==> src/rtl/uart_pkg.sv <==
// Shared types and constants for the 8N1 UART transmitter/receiver pair.
package uart_pkg;

  localparam int unsigned DATA_BITS        = 8;
  localparam int unsigned CLKS_PER_BIT_DEF = 4;

  typedef enum logic [1:0] {
    TX_IDLE,
    TX_START,
    TX_DATA,
    TX_STOP
  } tx_state_e;

  typedef enum logic [1:0] {
    RX_IDLE,
    RX_START,
    RX_DATA,
    RX_STOP
  } rx_state_e;

endpackage

==> src/rtl/uart_if.sv <==
// Byte-side and serial-line signals of uart_core; the core takes the slave side.
interface uart_if;

  logic [7:0] din;
  logic       send_start;
  logic       bit_out;
  logic       tx_busy;
  logic       bit_in;
  logic [7:0] dout;
  logic       dout_vld;
  logic       rx_frame_err;

  modport master (
    output din, send_start, bit_in,
    input  bit_out, tx_busy, dout, dout_vld, rx_frame_err
  );

  modport slave (
    input  din, send_start, bit_in,
    output bit_out, tx_busy, dout, dout_vld, rx_frame_err
  );

endinterface

==> src/rtl/uart_rxd.sv <==
// 8N1 serial receiver with two-flop input synchronizer and mid-bit sampling.
module uart_rxd
  import uart_pkg::*;
#(
  parameter int unsigned CLKS_PER_BIT = CLKS_PER_BIT_DEF
) (
  input  logic       clk_40k,
  input  logic       rst,
  input  logic       bit_in,
  output logic [7:0] dout,
  output logic       dout_vld,
  output logic       rx_frame_err
);

  localparam int unsigned CNT_W = $clog2(CLKS_PER_BIT);
  localparam logic [CNT_W-1:0] CNT_LAST = CNT_W'(CLKS_PER_BIT - 1);
  localparam logic [CNT_W-1:0] CNT_HALF = CNT_W'(CLKS_PER_BIT / 2 - 1);
  localparam logic [2:0]       BIT_LAST = 3'(DATA_BITS - 1);

  rx_state_e        state_q, state_d;
  logic             sync1_q, bit_s_q;
  logic [CNT_W-1:0] cnt_q, cnt_d;
  logic [2:0]       bitcnt_q, bitcnt_d;
  logic [7:0]       shreg_q, shreg_d;
  logic [7:0]       dout_q, dout_d;
  logic             vld_q, vld_d;
  logic             err_q, err_d;
  logic             brk_q, brk_d;

  always_ff @(posedge clk_40k or posedge rst) begin
    if (rst) begin
      sync1_q  <= 1'b1;
      bit_s_q  <= 1'b1;
      state_q  <= RX_IDLE;
      cnt_q    <= '0;
      bitcnt_q <= '0;
      shreg_q  <= '0;
      dout_q   <= '0;
      vld_q    <= 1'b0;
      err_q    <= 1'b0;
      brk_q    <= 1'b0;
    end else begin
      sync1_q  <= bit_in;
      bit_s_q  <= sync1_q;
      state_q  <= state_d;
      cnt_q    <= cnt_d;
      bitcnt_q <= bitcnt_d;
      shreg_q  <= shreg_d;
      dout_q   <= dout_d;
      vld_q    <= vld_d;
      err_q    <= err_d;
      brk_q    <= brk_d;
    end
  end

  always_comb begin
    state_d  = state_q;
    cnt_d    = cnt_q + 1'b1;
    bitcnt_d = bitcnt_q;
    shreg_d  = shreg_q;
    dout_d   = dout_q;
    vld_d    = 1'b0;
    err_d    = 1'b0;
    brk_d    = brk_q;
    unique case (state_q)
      RX_IDLE: begin
        cnt_d    = '0;
        bitcnt_d = '0;
        brk_d    = 1'b0;
        if (!bit_s_q) state_d = RX_START;
      end
      RX_START: begin
        if (cnt_q == CNT_HALF) begin
          cnt_d   = '0;
          state_d = bit_s_q ? RX_IDLE : RX_DATA;
        end
      end
      RX_DATA: begin
        if (cnt_q == CNT_LAST) begin
          cnt_d   = '0;
          shreg_d = {bit_s_q, shreg_q[7:1]};
          if (bitcnt_q == BIT_LAST) state_d = RX_STOP;
          else                      bitcnt_d = bitcnt_q + 1'b1;
        end
      end
      RX_STOP: begin
        // After a low stop bit, hold here until the line releases so a break is not read as a start.
        if (brk_q) begin
          cnt_d = '0;
          if (bit_s_q) begin
            brk_d   = 1'b0;
            state_d = RX_IDLE;
          end
        end else if (cnt_q == CNT_LAST) begin
          cnt_d = '0;
          if (bit_s_q) begin
            dout_d  = shreg_q;
            vld_d   = 1'b1;
            state_d = RX_IDLE;
          end else begin
            err_d = 1'b1;
            brk_d = 1'b1;
          end
        end
      end
      default: state_d = RX_IDLE;
    endcase
  end

  assign dout         = dout_q;
  assign dout_vld     = vld_q;
  assign rx_frame_err = err_q;

endmodule

==> src/rtl/uart_txd.sv <==
// 8N1 serial transmitter: start bit, 8 data bits LSB first, stop bit.
module uart_txd
  import uart_pkg::*;
#(
  parameter int unsigned CLKS_PER_BIT = CLKS_PER_BIT_DEF
) (
  input  logic       clk_40k,
  input  logic       rst,
  input  logic [7:0] din,
  input  logic       send_start,
  output logic       bit_out,
  output logic       tx_busy
);

  localparam int unsigned CNT_W = $clog2(CLKS_PER_BIT);
  localparam logic [CNT_W-1:0] CNT_LAST = CNT_W'(CLKS_PER_BIT - 1);
  localparam logic [2:0]       BIT_LAST = 3'(DATA_BITS - 1);

  tx_state_e        state_q, state_d;
  logic [CNT_W-1:0] cnt_q, cnt_d;
  logic [2:0]       bitcnt_q, bitcnt_d;
  logic [7:0]       shreg_q, shreg_d;
  logic             bit_out_q, bit_out_d;
  logic             busy_q, busy_d;

  always_ff @(posedge clk_40k or posedge rst) begin
    if (rst) begin
      state_q   <= TX_IDLE;
      cnt_q     <= '0;
      bitcnt_q  <= '0;
      shreg_q   <= '0;
      bit_out_q <= 1'b1;
      busy_q    <= 1'b0;
    end else begin
      state_q   <= state_d;
      cnt_q     <= cnt_d;
      bitcnt_q  <= bitcnt_d;
      shreg_q   <= shreg_d;
      bit_out_q <= bit_out_d;
      busy_q    <= busy_d;
    end
  end

  // bit_out is registered, so each branch sets the level for the next bit period.
  always_comb begin
    state_d   = state_q;
    cnt_d     = cnt_q + 1'b1;
    bitcnt_d  = bitcnt_q;
    shreg_d   = shreg_q;
    bit_out_d = bit_out_q;
    busy_d    = busy_q;
    unique case (state_q)
      TX_IDLE: begin
        cnt_d     = '0;
        bit_out_d = 1'b1;
        if (send_start) begin
          shreg_d   = din;
          bitcnt_d  = '0;
          busy_d    = 1'b1;
          bit_out_d = 1'b0;
          state_d   = TX_START;
        end
      end
      TX_START: begin
        if (cnt_q == CNT_LAST) begin
          cnt_d     = '0;
          bit_out_d = shreg_q[0];
          state_d   = TX_DATA;
        end
      end
      TX_DATA: begin
        if (cnt_q == CNT_LAST) begin
          cnt_d = '0;
          if (bitcnt_q == BIT_LAST) begin
            bit_out_d = 1'b1;
            state_d   = TX_STOP;
          end else begin
            bitcnt_d  = bitcnt_q + 1'b1;
            shreg_d   = shreg_q >> 1;
            bit_out_d = shreg_q[1];
          end
        end
      end
      TX_STOP: begin
        if (cnt_q == CNT_LAST) begin
          cnt_d   = '0;
          busy_d  = 1'b0;
          state_d = TX_IDLE;
        end
      end
      default: state_d = TX_IDLE;
    endcase
  end

  assign bit_out = bit_out_q;
  assign tx_busy = busy_q;

endmodule

==> src/rtl/uart_core.sv <==
// UART core: independent transmitter and receiver sharing one clock and reset.
module uart_core
  import uart_pkg::*;
#(
  parameter int unsigned CLKS_PER_BIT = CLKS_PER_BIT_DEF
) (
  input  logic clk_40k,
  input  logic rst,
  uart_if.slave bus
);

  uart_txd #(.CLKS_PER_BIT(CLKS_PER_BIT)) u_txd (
    .clk_40k    (clk_40k),
    .rst        (rst),
    .din        (bus.din),
    .send_start (bus.send_start),
    .bit_out    (bus.bit_out),
    .tx_busy    (bus.tx_busy)
  );

  uart_rxd #(.CLKS_PER_BIT(CLKS_PER_BIT)) u_rxd (
    .clk_40k      (clk_40k),
    .rst          (rst),
    .bit_in       (bus.bit_in),
    .dout         (bus.dout),
    .dout_vld     (bus.dout_vld),
    .rx_frame_err (bus.rx_frame_err)
  );

endmodule

==> src/flat_wrapper.sv <==
// flat-port wrapper written by rule: the top's interface ports become plain ports
module uart_core_flat import uart_pkg::*;
#(
  parameter int unsigned CLKS_PER_BIT = CLKS_PER_BIT_DEF
)
  (clk_40k, rst, bus_din, bus_send_start, bus_bit_in, bus_bit_out, bus_tx_busy, bus_dout, bus_dout_vld, bus_rx_frame_err);
  uart_if bus_i ();
  input  logic clk_40k;
  input  logic rst;
  input wire logic [$bits(bus_i.din)-1:0] bus_din;
  input wire logic [$bits(bus_i.send_start)-1:0] bus_send_start;
  input wire logic [$bits(bus_i.bit_in)-1:0] bus_bit_in;
  output wire logic [$bits(bus_i.bit_out)-1:0] bus_bit_out;
  output wire logic [$bits(bus_i.tx_busy)-1:0] bus_tx_busy;
  output wire logic [$bits(bus_i.dout)-1:0] bus_dout;
  output wire logic [$bits(bus_i.dout_vld)-1:0] bus_dout_vld;
  output wire logic [$bits(bus_i.rx_frame_err)-1:0] bus_rx_frame_err;
  assign bus_i.din = bus_din;
  assign bus_i.send_start = bus_send_start;
  assign bus_i.bit_in = bus_bit_in;
  assign bus_bit_out = bus_i.bit_out;
  assign bus_tx_busy = bus_i.tx_busy;
  assign bus_dout = bus_i.dout;
  assign bus_dout_vld = bus_i.dout_vld;
  assign bus_rx_frame_err = bus_i.rx_frame_err;
  uart_core #(.CLKS_PER_BIT(CLKS_PER_BIT)) u_core (.clk_40k(clk_40k), .rst(rst), .bus(bus_i));
endmodule
==> config.mk <==
export PLATFORM = ihp-sg13g2
export DESIGN_NAME = uart_core_flat
export DESIGN_NICKNAME = d
export VERILOG_FILES = /design/src/rtl/uart_pkg.sv /design/src/rtl/uart_if.sv /design/src/rtl/uart_rxd.sv /design/src/rtl/uart_txd.sv /design/src/rtl/uart_core.sv /design/src/flat_wrapper.sv
export SDC_FILE = /design/constraint.sdc
export NUM_CORES = 1
export LEC_CHECK = 0
export BUFFER_PORTS_ARGS = -buffer_cell sg13g2_buf_2
export CAP_MARGIN = 10
export CORE_MARGIN = 20
export CORE_UTILIZATION = 57
export CTS_CLUSTER_SIZE = 8
export DETAILED_ROUTE_END_ITERATION = 8
export PLACE_DENSITY = 0.91
export SLEW_MARGIN = 20
export SYNTH_ARGS = -nofsm -noshare
export SYNTH_HDL_FRONTEND = slang
export SYNTH_SLANG_ARGS = --single-unit
==> constraint.sdc <==
create_clock -name clk_40k -period 1.5 [get_ports clk_40k]
set_input_delay 0.15 -clock clk_40k [delete_from_list [all_inputs] [get_ports clk_40k]]
set_output_delay 0.15 -clock clk_40k [all_outputs]
set_load 0.005 [all_outputs]
# Word level (Yosys, flattened, before mapping)
# Cells that the tools add are included.
# word_totals
out_inout_bits	12
wordCells	110
input_bits	12
ff_bits	45
# op_classes
n_eq_ne	23
muxes	50
add_sub_neg	4
bitwise_logic	1
reduce_logical	16
# op_table
op	n
$mux 2	17
$mux 8	3
$pmux 2 s4	3
$ne 2x2->1 const B	11
$pmux 8 s2	1
$mux 1	15
$mux 3	5
$eq 2x2->1 const B	6
$pmux 3 s2	2
$reduce_and 5->1	2
$reduce_and 3->1	3
$reduce_and 4->1	2
$reduce_bool 2->1	4
$add 3x1->3 const B	2
$eq 2x1->1 const B	3
$eq 3x3->1 const B	2
$add 2x1->2 const B	2
$logic_not 2->1	2
$pmux 1 s2	2
$pmux 2 s2	1
$ne 3x3->1 const B	1
$pmux 1 s3	1
$reduce_bool 3->1	1
$reduce_or 3->1	1
other kinds (2)	2

# Logic depth before layout (Yosys ltp)
# Gate-level depths: netlist (run 1).
# logic_depth
depth_word	4
ltp_mapped	5
ltp_nobuf	4

# By module
# Synthesis (run 1) repeated with hierarchy kept, for this count alone.
# unflattened
hier_cells	171
area_unflattened_um2	3684.9
# modules_own_cells
module	seq_area_each_um2	instances	area_each_um2	cells_each
uart_rxd	1371.7	1	2148.2	93
uart_txd	832.8	1	1536.7	78

# Worst setup path before layout (run 1)
# No wires, ideal clock.
# synth_timing
path_type	flip-flop to flip-flop
start	register u_core.u_rxd.state_q[1]
end	register u_core.u_rxd.shreg_q[6]
arrival_time_ps	795
stages_incl_launch_ff	5
setup_slack_ps	583
period_less_slack_ps	917
setup_time_ps	122
path_buffers	1
required_time_ps	1378
path_cell_list	dfrbpq_1 -> buf_16 -> inv_8 -> nor3_2 -> mux2_1
# synth_via
elab_chain_len	2
# synth_lines
element	line	source
start, declared	uart_rxd.sv:20	rx_state_e state_q, state_d;
start signal, assigned	uart_rxd.sv:45	state_q <= state_d;
$eq 2x2->1	uart_rxd.sv:65	unique case (state_q)
$reduce_and 2->1 (no source line)	-	
end signal, assigned	uart_rxd.sv:48	shreg_q <= shreg_d;
end, declared	uart_rxd.sv:24	logic [7:0] shreg_q, shreg_d;
# Every way passes these cells.
# A chain may end at the register's enable or synchronous reset.

# Final worst setup path (run 1)
# layout_timing
start	register u_core.u_rxd.state_q[1]
end	register u_core.u_rxd.dout_q[6] (netlist: u_core.u_rxd.dout[6])
# layout_via
elab_chain_len	2
# layout_lines
element	line	source
$eq 2x2->1	uart_rxd.sv:65	
$reduce_and 4->1 (no source line)	-	
end signal, assigned	uart_rxd.sv:49	dout_q <= dout_d;
end, declared	uart_rxd.sv:25	logic [7:0] dout_q, dout_d;
# Every way passes these cells.

==> results of run 1 <==
routing by layer:
layer   track usage [%]  share of wire, %
Metal2             13.6                54
Metal4                0               1.1
Metal5                0                 0
Metal3             8.41                44
power breakdown:
group	switching [uW]	internal, uW
clock	240	226
combinational	364	427
sequential	247	2160
total	852	2810
state kept, by name (all words and copies together) (netlist names):
name                       count
u_core.u_txd.tx_busy           1
u_core.u_txd.shreg_q           8
u_core.u_rxd.state_q           2
u_core.u_txd.cnt_q             2
u_core.u_rxd.dout_vld          1
u_core.u_rxd.cnt_q             2
u_core.u_rxd.shreg_q           8
u_core.u_rxd.dout              8
u_core.u_txd.bitcnt_q          3
u_core.u_rxd.bit_s_q           1
u_core.u_txd.bit_out           1
u_core.u_rxd.rx_frame_err      1
u_core.u_rxd.bitcnt_q          3
u_core.u_rxd.brk_q             1
u_core.u_rxd.sync1_q           1
u_core.u_txd.state_q           2
through the flow:
step | cells | setup slack (ns)
after global placement | 205 | 0.425
after global routing | 217 | 0.256
after CTS | 217 | 0.358
after floorplan | 175 | 0.357
final | 217 | 0.363
after detailed placement | 205 | 0.372
worst paths after layout:
path	start	endpoint	slack, ns	depth (start not counted)
worst max-delay path	u_core.u_rxd.state_q[1]$_DFFE_PP0P_	u_core.u_rxd.dout[6]$_DFFE_PP0P_	0.36	4
worst min-delay path	bus_bit_in	u_core.u_rxd.sync1_q$_DFF_PP1_	0.03	2
worst max register to register	u_core.u_rxd.state_q[1]$_DFFE_PP0P_	u_core.u_rxd.dout[6]$_DFFE_PP0P_	0.36	4
worst min register to register	u_core.u_rxd.sync1_q$_DFF_PP1_	u_core.u_rxd.bit_s_q$_DFF_PP1_	0.20	0
max in group asynchronous	rst	u_core.u_txd.bit_out$_DFFE_PP1P_	0.88	4
min in group asynchronous	rst	u_core.u_rxd.dout_vld$_DFF_PP0_	0.27	2
kinds of logic (layout without fill, tap and decap cells):
family / after synthesis / after routing / share of synthesized area, %
AO/OA/AOI/OAI: 26 / 26 / 7.19
XOR/XNOR: 2 / 2 / 0.783
buffers and inverters: 15 / 57 / 4.26
flip-flops: 45 / 45 / 59.4
multiplexers: 30 / 30 / 14.7
AND/OR/NAND/NOR: 57 / 57 / 13.6
cell type report:
type	count	area, sq um
Fill cell	287	2000
Clock buffer	9	131
Inverter	11	72.6
Multi-Input combinational cell	115	1350
Sequential cell	45	2200
Clock inverter	3	16.3
Timing Repair Buffer	34	290
cells in the final DEF, fill, tap and decap left out, types with 4 or more instances in the layout:
cell type	Yosys	final
buf_4	0	9
buf_2	1	24
buf_1	1	10
mux2_1	30	30
nor2_1	15	15
dfrbpq_1	45	45
nand2_1	11	11
a21oi_1	13	13
nand3_1	9	9
inv_1	10	13
a21o_1	4	4
o21ai_1	6	6
==> run summary, run 1 <==
Top FF cell, synth = dfrbpq_1
Lkg Pwr = 0.148 uW
Synth Register Bits = 45
Worst Hold Class = input pin to flop
CP max FO = 8
First-pass DRT Iterations = 4
# diodes = 0
synthesized area = 3710 sq um
crit start category = flop
number of global-route vias before repair = 1,374
Avg Cell Area, Syn = 21.2 sq um
Routed WL = 5210 um
slew margin rel. = 91.6%
CTS Buffer Depth = 2
crit path kind = flop to flop
CP Cell Sequence = nand2_1 -> nor4_1 -> buf_1 -> mux2_1
core area = 6060 sq um
Largest stage delay, worst path = 0.28 ns
Worst-Margin Slew = 0.212 ns
pins over their fanout limit = 0
Setup violations, final = 0
Metal3 WL = 2310 um
initial antenna violation count = 0
Yosys top cell area share = 59.4%
dominant cell type by area after synthesis = dfrbpq_1
Final Max Tran Viols = 0
CTS tree = built
Layout Skew = 0.00347 ns
Tcrit/Tclk final = 75.8%
RSZ-0062 raised after global routing = no
Die Y = 121 um
H-tree depth = 3
largest net degree at the start of global routing = 9
Top delay family on crit path = simple AND/OR/NAND/NOR gates
clock buffer count from CTS = 9
area post-placement = 3910 sq um
maximum vdd drop = 0.00796 V
tap cells = 0
number of max-cap violations = 0
initial drt markers = 41
Area Overhead vs Synth = 9.49%
fraction of layout cells with a size suffix above 1 = 18.0%
Chip Width = 121 um
fin area = 4060 sq um
drt drc = 0
nets = 228
# resized after CTS = 0
Vias = 1,340
Setup TNS = 0 ns
wire per inst = 24.0 um
Synth area leaders = dfrbpq_1, mux2_1, a21oi_1, nor2_1, nand3_1
Clk pin slew, worst setup/hold paths = 0.04 ns
grt ovf = 0
Synth warnings = 1
synth unique cells = 28
clk sinks = 45
global-route wire length before repair = 8430 um
Fmax = 879 MHz
Metal2 WL = 2840 um
outcome = finished clean
num ports = 24
via/cell ratio = 6.18
Mapped Cells = 175
Clk Latency, worst-skew pair = 0.22 ns
post-synthesis net count = 187
Final Hold Slack = 0.0325 ns
effective utilization at floorplan = 61.2%
row count = 20
CP Capture Type = flop
Core Util, Final = 67.0%
min Tclk post-route = 1.14 ns
Post-synth top cells = dfrbpq_1, mux2_1, nor2_1
Worst Path Buf+Inv = 1
post-synthesis sequential area ratio = 59.4%
I/O Buffers = 23
global placement routability congestion = 0.500
power per cell area = 902 nW/um^2
Crit-path slowest cell = dfrbpq_1
Die Area = 14,600 sq um
wire length on Metal4 = 59 um
DPL Wire Length = 4020 um
clk root buf = buf_4
Final Total Pwr = 3660 uW
hold_buf cts = 0
Hold Vio Cnt, Final = 0
most common cell in the netlist = dfrbpq_1
GRT Resource Usage Total = 5.33%
CP Data Required Time = 1.61 ns
# Post-CTS Setup Buffers = 0
critical path arrival = 1.24 ns
Antenna Violating Nets Remaining = 0
Note: power is estimated with default switching activity, not from simulation.
==> run 2, diff against run 1 <==
--- a/config.mk
+++ b/config.mk
@@ -5,10 +5,11 @@
 export SDC_FILE = /design/constraint.sdc
 export NUM_CORES = 1
 export LEC_CHECK = 0
+export ABC_AREA = 1
 export BUFFER_PORTS_ARGS = -buffer_cell sg13g2_buf_2
 export CAP_MARGIN = 10
 export CORE_MARGIN = 20
-export CORE_UTILIZATION = 57
+export CORE_UTILIZATION = 58
 export CTS_CLUSTER_SIZE = 8
 export DETAILED_ROUTE_END_ITERATION = 8
 export PLACE_DENSITY = 0.91
==> constraint.sdc (replaced) <==
create_clock -name clk_40k -period 1.05 [get_ports clk_40k]
set_input_delay 0.105 -clock clk_40k [delete_from_list [all_inputs] [get_ports clk_40k]]
set_output_delay 0.105 -clock clk_40k [all_outputs]
set_load 0.005 [all_outputs]
==> run summary, run 2 <==
commonest non-fill, non-tap cell in the layout = nand2_1 (was dfrbpq_1)
Hold Vio Cnt, Final = 0 (unchanged)
# diodes = 0 (unchanged)
CP Cell Sequence = nand2_2 -> nand2_1 -> nand2_1 -> nor2_2 -> nand2_2 -> buf_8 -> nand2_1 -> nand2_1 (was nand2_1 -> nor4_1 -> buf_1 -> mux2_1)
Antenna Violating Nets Remaining = 0 (unchanged)
crit start category = flop (unchanged)
R2R Setup Slk = 0.05 ns (was 0.36 ns)
min Tclk post-route = 1.00 ns (was 1.14 ns)
multi-input logic area = 1370 sq um (was 1350 sq um)
I/O Buffers = 23 (unchanged)
Avg Cell Area, Syn = 15.5 sq um (was 21.2 sq um)
global-route wire length before repair = 9770 um (was 8430 um)
slew margin rel. = 91.0% (was 91.6%)
Layout Cells excl Fill = 318 (was 217)
grt ovf = 0 (unchanged)
Synth area leaders = dfrbpq_1, nand2_1, o21ai_1, inv_1, nand3_1 (was dfrbpq_1, mux2_1, a21oi_1, nor2_1, nand3_1)
most common cell in the netlist = nand2_1 (was dfrbpq_1)
number of global-route vias before repair = 1,693 (was 1,374)
Top FF cell, synth = dfrbpq_1 (unchanged)
Synth warnings = 1 (unchanged)
Tcrit/Tclk final = 95.4% (was 75.8%)
Placed Cells incl. Taps = 292 (was 205)
outcome = finished clean (unchanged)
Chip Width = 122 um (was 121 um)
Yosys top cell area share = 56.1% (was 59.4%)
Clk Latency, worst-skew pair = 0.23 ns (was 0.22 ns)
fillers = 296 (was 287)
tap cells = 0 (unchanged)
commonest cells after routing, fill and taps aside = nand2_1, dfrbpq_1, inv_1 (was dfrbpq_1, mux2_1, buf_2)
Worst Hold Class = input pin to flop (unchanged)
Largest stage delay, worst path = 0.21 ns (was 0.28 ns)
CP Data Required Time = 1.16 ns (was 1.61 ns)
pre-CTS setup slack = -0.0232 ns (was 0.372 ns)
synth unique cells = 20 (was 28)
drt drc = 0 (unchanged)
power per cell area = 1180 nW/um^2 (was 902 nW/um^2)
number of max-cap violations = 0 (unchanged)
Hold Crit Depth = 3 (was 2)
maximum vdd drop = 0.0121 V (was 0.00796 V)
Post-synth top cells = nand2_1, dfrbpq_1, inv_1 (was dfrbpq_1, mux2_1, nor2_1)
num ports = 24 (unchanged)
wire per inst = 19.7 um (was 24.0 um)
CP max FO = 8 (unchanged)
critical path arrival = 1.11 ns (was 1.24 ns)
Final Max Tran Viols = 0 (unchanged)
Worst Path Buf+Inv = 1 (unchanged)
Final Total Pwr = 5300 uW (was 3660 uW)
Setup TNS = 0 ns (unchanged)
clk root buf = buf_4 (unchanged)
DPL Wire Length = 4610 um (was 4020 um)
CP Capture Type = flop (unchanged)
clk sinks = 45 (unchanged)
crit-path most repeated cell = nand2_1
Synth Register Bits = 45 (unchanged)
Top delay family on crit path = simple AND/OR/NAND/NOR gates (unchanged)
post-synthesis net count = 265 (was 187)
Routed WL = 6250 um (was 5210 um)
Setup violations, final = 0 (unchanged)
CTS tree = built (unchanged)
GRT Resource Usage Total = 5.91% (was 5.33%)
R2R depth = 8 (was 4)
crit path capture = u_core.u_txd.shreg_q[3]$_DFFE_PP0P_ (was u_core.u_rxd.dout[6]$_DFFE_PP0P_)
Lkg Pwr = 0.153 uW (was 0.148 uW)
Setup WS post-layout = 0.0487 ns (was 0.363 ns)
Worst-Margin Slew = 0.226 ns (was 0.212 ns)
RR Startpoint = u_core.u_txd.cnt_q[0]$_DFF_PP0_ (was u_core.u_rxd.state_q[1]$_DFFE_PP0P_)
CTS Buffer Depth = 2 (unchanged)
Layout Skew = 0.00513 ns (was 0.00347 ns)
H-tree depth = 3 (unchanged)
initial drt markers = 94 (was 41)
Vias = 1,839 (was 1,340)
Core Util, Final = 69.2% (was 67.0%)
Clk pin slew, worst setup/hold paths = 0.05 ns (was 0.04 ns)
initial antenna violation count = 0 (unchanged)
Area Overhead vs Synth = 14.9% (was 9.49%)
dominant cell type by area after synthesis = dfrbpq_1 (unchanged)
core area = 6520 sq um (was 6060 sq um)
largest net degree at the start of global routing = 9 (unchanged)
Critical Path Source = u_core.u_txd.cnt_q[0]$_DFF_PP0_ (was u_core.u_rxd.state_q[1]$_DFFE_PP0P_)
First-pass DRT Iterations = 4 (unchanged)
synthesized area = 3930 sq um (was 3710 sq um)
row count = 21 (was 20)
Levels on crit path = 8 (was 4)
global placement routability congestion = 0.488 (was 0.500)
Die Y = 122 um (was 121 um)
post-synthesis sequential area ratio = 56.1% (was 59.4%)
FF-to-FF End = u_core.u_txd.shreg_q[3]$_DFFE_PP0P_ (was u_core.u_rxd.dout[6]$_DFFE_PP0P_)
effective utilization at floorplan = 60.3% (was 61.2%)
FF+latch area = 2210 sq um (was 2200 sq um)
Fmax = 999 MHz (was 879 MHz)
Die Area = 15,000 sq um (was 14,600 sq um)
Crit-path slowest cell = dfrbpq_1 (unchanged)
pins over their fanout limit = 0 (unchanged)
via/cell ratio = 5.78 (was 6.18)
clock buffer count from CTS = 9 (unchanged)
Mapped Cells = 253 (was 175)
nets = 329 (was 228)
fraction of layout cells with a size suffix above 1 = 18.6% (was 18.0%)
crit path kind = flop to flop (unchanged)
## run 2: how the worst min path moves through the flow
stage / from / endpoint / slack (ns)
2_1_floorplan: bus_bit_in / u_core.u_rxd.sync1_q$_DFF_PP1_ / 0.16
3_3_place_gp: u_core.u_rxd.sync1_q$_DFF_PP1_ / u_core.u_rxd.bit_s_q$_DFF_PP1_ / 0.19
3_5_place_dp: u_core.u_rxd.sync1_q$_DFF_PP1_ / u_core.u_rxd.bit_s_q$_DFF_PP1_ / 0.19
4_1_cts: bus_din[7] / u_core.u_txd.shreg_q[7]$_DFFE_PP0P_ / 0.05
5_1_grt: bus_din[7] / u_core.u_txd.shreg_q[7]$_DFFE_PP0P_ / 0.04
6_report: bus_din[7] / u_core.u_txd.shreg_q[7]$_DFFE_PP0P_ / 0.06
## run 2: layout make-up
cell class,instances,area share [%]
sequential,45,49.0
multi-input combinational,165,30.4
timing repair buffer,60,12.9
clock buffer,9,2.90
clock inverter,3,0.362
inverter,36,4.46
## run 2: report_power, final
part / total (uW) / switching (uW) / internal, uW
registers: 3150 / 224 / 2930
clock network: 697 / 373 / 324
logic: 1460 / 838 / 618
## run 2: repair_timing
| action | 4_1_cts | 5_1_grt |
|---|---|---|
| setup buffers | 0 | 13 |
| hold buffers | 1 | 0 |
| endpoints found under the setup margin | 3 | 14 |
| cloned | 0 | 0 |
| endpoints found under the hold margin | 1 | 0 |
| pin swaps | 0 | 4 |
| gates resized for setup | 1 | 4 |
## run 2: stage by stage
step,hold WS [ns],area [sq um]
final,0.0586,4510
after global routing,0.0447,4510
after floorplan,0.156,3930
after global placement,0.185,4230
after detailed placement,0.194,4230
after CTS,0.0519,4400
## run 2: tightest hold or removal path, stage by stage
cell	delay (ns)
buf_2	0.06
nand3_1	0.04
nand2_1	0.05
## run 2: kinds of logic after synthesis
kind of cell	count (synthesis)	share of synthesized area, %
AO/OA/AOI/OAI	37	8.59
XOR/XNOR	1	0.370
buffers and inverters	43	8.92
flip-flops	45	56.1
AND/OR/NAND/NOR	127	26.0
## run 2: routing by layer
metal	share of wire, %	track usage (%)	routed length (um)	vias up
Metal4	3.3	0	205	0
Metal1	-	-	-	957
Metal3	41	8.76	2550	49
Metal5	0	0	0	-
Metal2	56	15.7	3490	833
==> run 3, diff against run 2 <==
--- a/config.mk
+++ b/config.mk
@@ -10,6 +10,7 @@
 export CAP_MARGIN = 10
 export CORE_MARGIN = 20
 export CORE_UTILIZATION = 58
+export CTS_BUF_LIST = sg13g2_buf_16
 export CTS_CLUSTER_SIZE = 8
 export DETAILED_ROUTE_END_ITERATION = 8
 export PLACE_DENSITY = 0.91
==> run summary, run 3 (synthesis results as in run 2) <==
Worst Path Buf+Inv = 3 (was 1)
Clk Latency, worst-skew pair = 0.16 ns (was 0.23 ns)
clock buffer count from CTS = 9 (unchanged)
Hold Vio Cnt, Final = 0 (unchanged)
min Tclk post-route = 0.995 ns (was 1.00 ns)
CTS Buffer Depth = 2 (unchanged)
crit start category = flop (unchanged)
RR Startpoint = u_core.u_txd.bitcnt_q[1]$_DFFE_PP0P_ (was u_core.u_txd.cnt_q[0]$_DFF_PP0_)
CP Capture Type = flop (unchanged)
grt ovf = 0 (unchanged)
CP Data Required Time = 1.09 ns (was 1.16 ns)
global placement routability congestion = 0.488 (unchanged)
core area = 6520 sq um (unchanged)
Largest stage delay, worst path = 0.21 ns (about the same)
power per cell area = 1330 nW/um^2 (was 1180 nW/um^2)
nets = 325 (was 329)
drt drc = 0 (unchanged)
CTS tree = built (unchanged)
Layout Skew = 0.00376 ns (was 0.00513 ns)
fraction of layout cells with a size suffix above 1 = 19.7% (was 18.6%)
commonest non-fill, non-tap cell in the layout = nand2_1 (unchanged)
Hold Startpoint = bus_bit_in (was bus_din[7])
GRT Resource Usage Total = 6.26% (was 5.91%)
Vias = 1,853 (was 1,839)
Tcrit/Tclk final = 94.7% (was 95.4%)
Chip Width = 122 um (unchanged)
Setup violations, final = 0 (unchanged)
Lkg Pwr = 0.149 uW (was 0.153 uW)
global-route wire length before repair = 10,300 um (was 9770 um)
slew margin rel. = 90.8% (was 91.0%)
Die Area = 15,000 sq um (unchanged)
wire per inst = 21.2 um (was 19.7 um)
effective utilization at floorplan = 60.3% (unchanged)
clk root buf = buf_16 (was buf_4)
CP max FO = 6 (was 8)
largest net degree at the start of global routing = 9 (unchanged)
maximum vdd drop = 0.0137 V (was 0.0121 V)
CP Cell Sequence = nand2_1 -> inv_1 -> nand3_1 -> buf_2 -> buf_1 -> nand3_1 -> nand2_1 (was nand2_2 -> nand2_1 -> nand2_1 -> nor2_2 -> nand2_2 -> buf_8 -> nand2_1 -> nand2_1)
Final Hold Slack = 0.0505 ns (was 0.0586 ns)
Worst Hold Class = input pin to flop (unchanged)
hold_buf cts = 0 (was 1)
outcome = finished clean (unchanged)
via/cell ratio = 5.90 (was 5.78)
Final Max Tran Viols = 0 (unchanged)
num ports = 24 (unchanged)
initial drt markers = 138 (was 94)
FF-to-FF End = u_core.u_txd.shreg_q[6]$_DFFE_PP0P_ (was u_core.u_txd.shreg_q[3]$_DFFE_PP0P_)
number of global-route vias before repair = 1,712 (was 1,693)
clk sinks = 45 (unchanged)
I/O Buffers = 23 (unchanged)
Hold Crit Depth = 2 (was 3)
# diodes = 0 (unchanged)
initial antenna violation count = 0 (unchanged)
First-pass DRT Iterations = 4 (unchanged)
Fmax = 1010 MHz (was 999 MHz)
Core Util, Final = 73.0% (was 69.2%)
tap cells = 0 (unchanged)
hold path endpoint = u_core.u_rxd.sync1_q$_DFF_PP1_ (was u_core.u_txd.shreg_q[7]$_DFFE_PP0P_)
DPL Wire Length = 4610 um (unchanged)
Antenna Violating Nets Remaining = 0 (unchanged)
number of max-cap violations = 0 (unchanged)
commonest cells after routing, fill and taps aside = nand2_1, dfrbpq_1, inv_1 (unchanged)
row count = 21 (unchanged)
critical path arrival = 1.03 ns (was 1.11 ns)
Top delay family on crit path = simple AND/OR/NAND/NOR gates (unchanged)
Crit-path slowest cell = dfrbpq_1 (unchanged)
Clk pin slew, worst setup/hold paths = 0.02 ns (was 0.05 ns)
crit path kind = flop to flop (unchanged)
Die Y = 122 um (unchanged)
R2R Setup Slk = 0.06 ns (was 0.05 ns)
Routed WL = 6660 um (was 6250 um)
Worst-Margin Slew = 0.230 ns (was 0.226 ns)
H-tree depth = 3 (unchanged)
R2R depth = 7 (was 8)
pins over their fanout limit = 0 (unchanged)
Area Overhead vs Synth = 21.1% (was 14.9%)
-- run 3: changes by cell type in the layout (fill, tap and decap cells not counted) --
| cell | change |
|---|---|
| dfrbpq_1 | -1 |
| buf_4 | -7 |
| buf_8 | -1 |
| buf_1 | -4 |
| nand2_1 | -1 |
| buf_16 | +9 |
| dlygate4sd3_1 | -1 |
| dfrbpq_2 | +1 |
| nand2_2 | +1 |
-- run 3: layer usage --
layer   vias up  global-route usage, %  wire length [um]
Metal1      949                      -                 -
Metal2      851                   17.0              3680
Metal3       53                   8.99              2680
Metal4        0                      0               291
Metal5        -                      0                 0
-- run 3: area by class of cell --
class | instances | area, sq um
clock buffers | 9 | 408
clock inverters | 3 | 16.3
fillers | 268 | 1760
inverters | 36 | 201
multi-input cells | 165 | 1380
flip-flops and latches | 45 | 2210
repair buffers | 56 | 543
-- run 3: worst max path at each step --
| stage | start | to | slack [ns] | cells past startpoint |
|---|---|---|---|---|
| global placement | u_core.u_txd.state_q[0]$_DFFE_PP0P_ | u_core.u_txd.shreg_q[5]$_DFFE_PP0P_ | 0.11 | 7 |
| floorplan | u_core.u_rxd.state_q[1]$_DFFE_PP0P_ | u_core.u_rxd.shreg_q[0]$_DFFE_PP0P_ | 0.22 | 7 |
| global route | u_core.u_txd.bitcnt_q[1]$_DFFE_PP0P_ | u_core.u_txd.shreg_q[6]$_DFFE_PP0P_ | -0.02 | 7 |
| finish | u_core.u_txd.bitcnt_q[1]$_DFFE_PP0P_ | u_core.u_txd.shreg_q[6]$_DFFE_PP0P_ | 0.06 | 7 |
| CTS | u_core.u_rxd.cnt_q[0]$_DFF_PP0_ | u_core.u_rxd.dout[1]$_DFFE_PP0P_ | 0.01 | 7 |
| detailed placement | u_core.u_txd.state_q[0]$_DFFE_PP0P_ | u_core.u_txd.shreg_q[6]$_DFFE_PP0P_ | -0.02 | 7 |
-- run 3: timing repair --
action / 4_1_cts / 5_1_grt
setup endpoints to repair: 4 / 15
pin swaps: 0 / 4
setup buffers: 0 / 10
gates resized for setup: 2 / 5
-- run 3: stage by stage --
step           TNS [ns]  instance area, sq um  setup WS [ns]  std cells  power [uW]
2_1_floorplan         0                  3930          0.222        253        4110
3_3_place_gp          0                  4230          0.106        292        4410
3_5_place_dp    -0.0364                  4230        -0.0232        292        4480
4_1_cts               0                  4660         0.0103        304        6290
5_1_grt         -0.0293                  4750        -0.0213        314        6640
6_report              0                  4750         0.0554        314        6330
-- run 3: where the power goes --
part | switching [uW] | internal, uW
Combinational | 824 | 577
Sequential | 229 | 2950
Clock | 508 | 1250
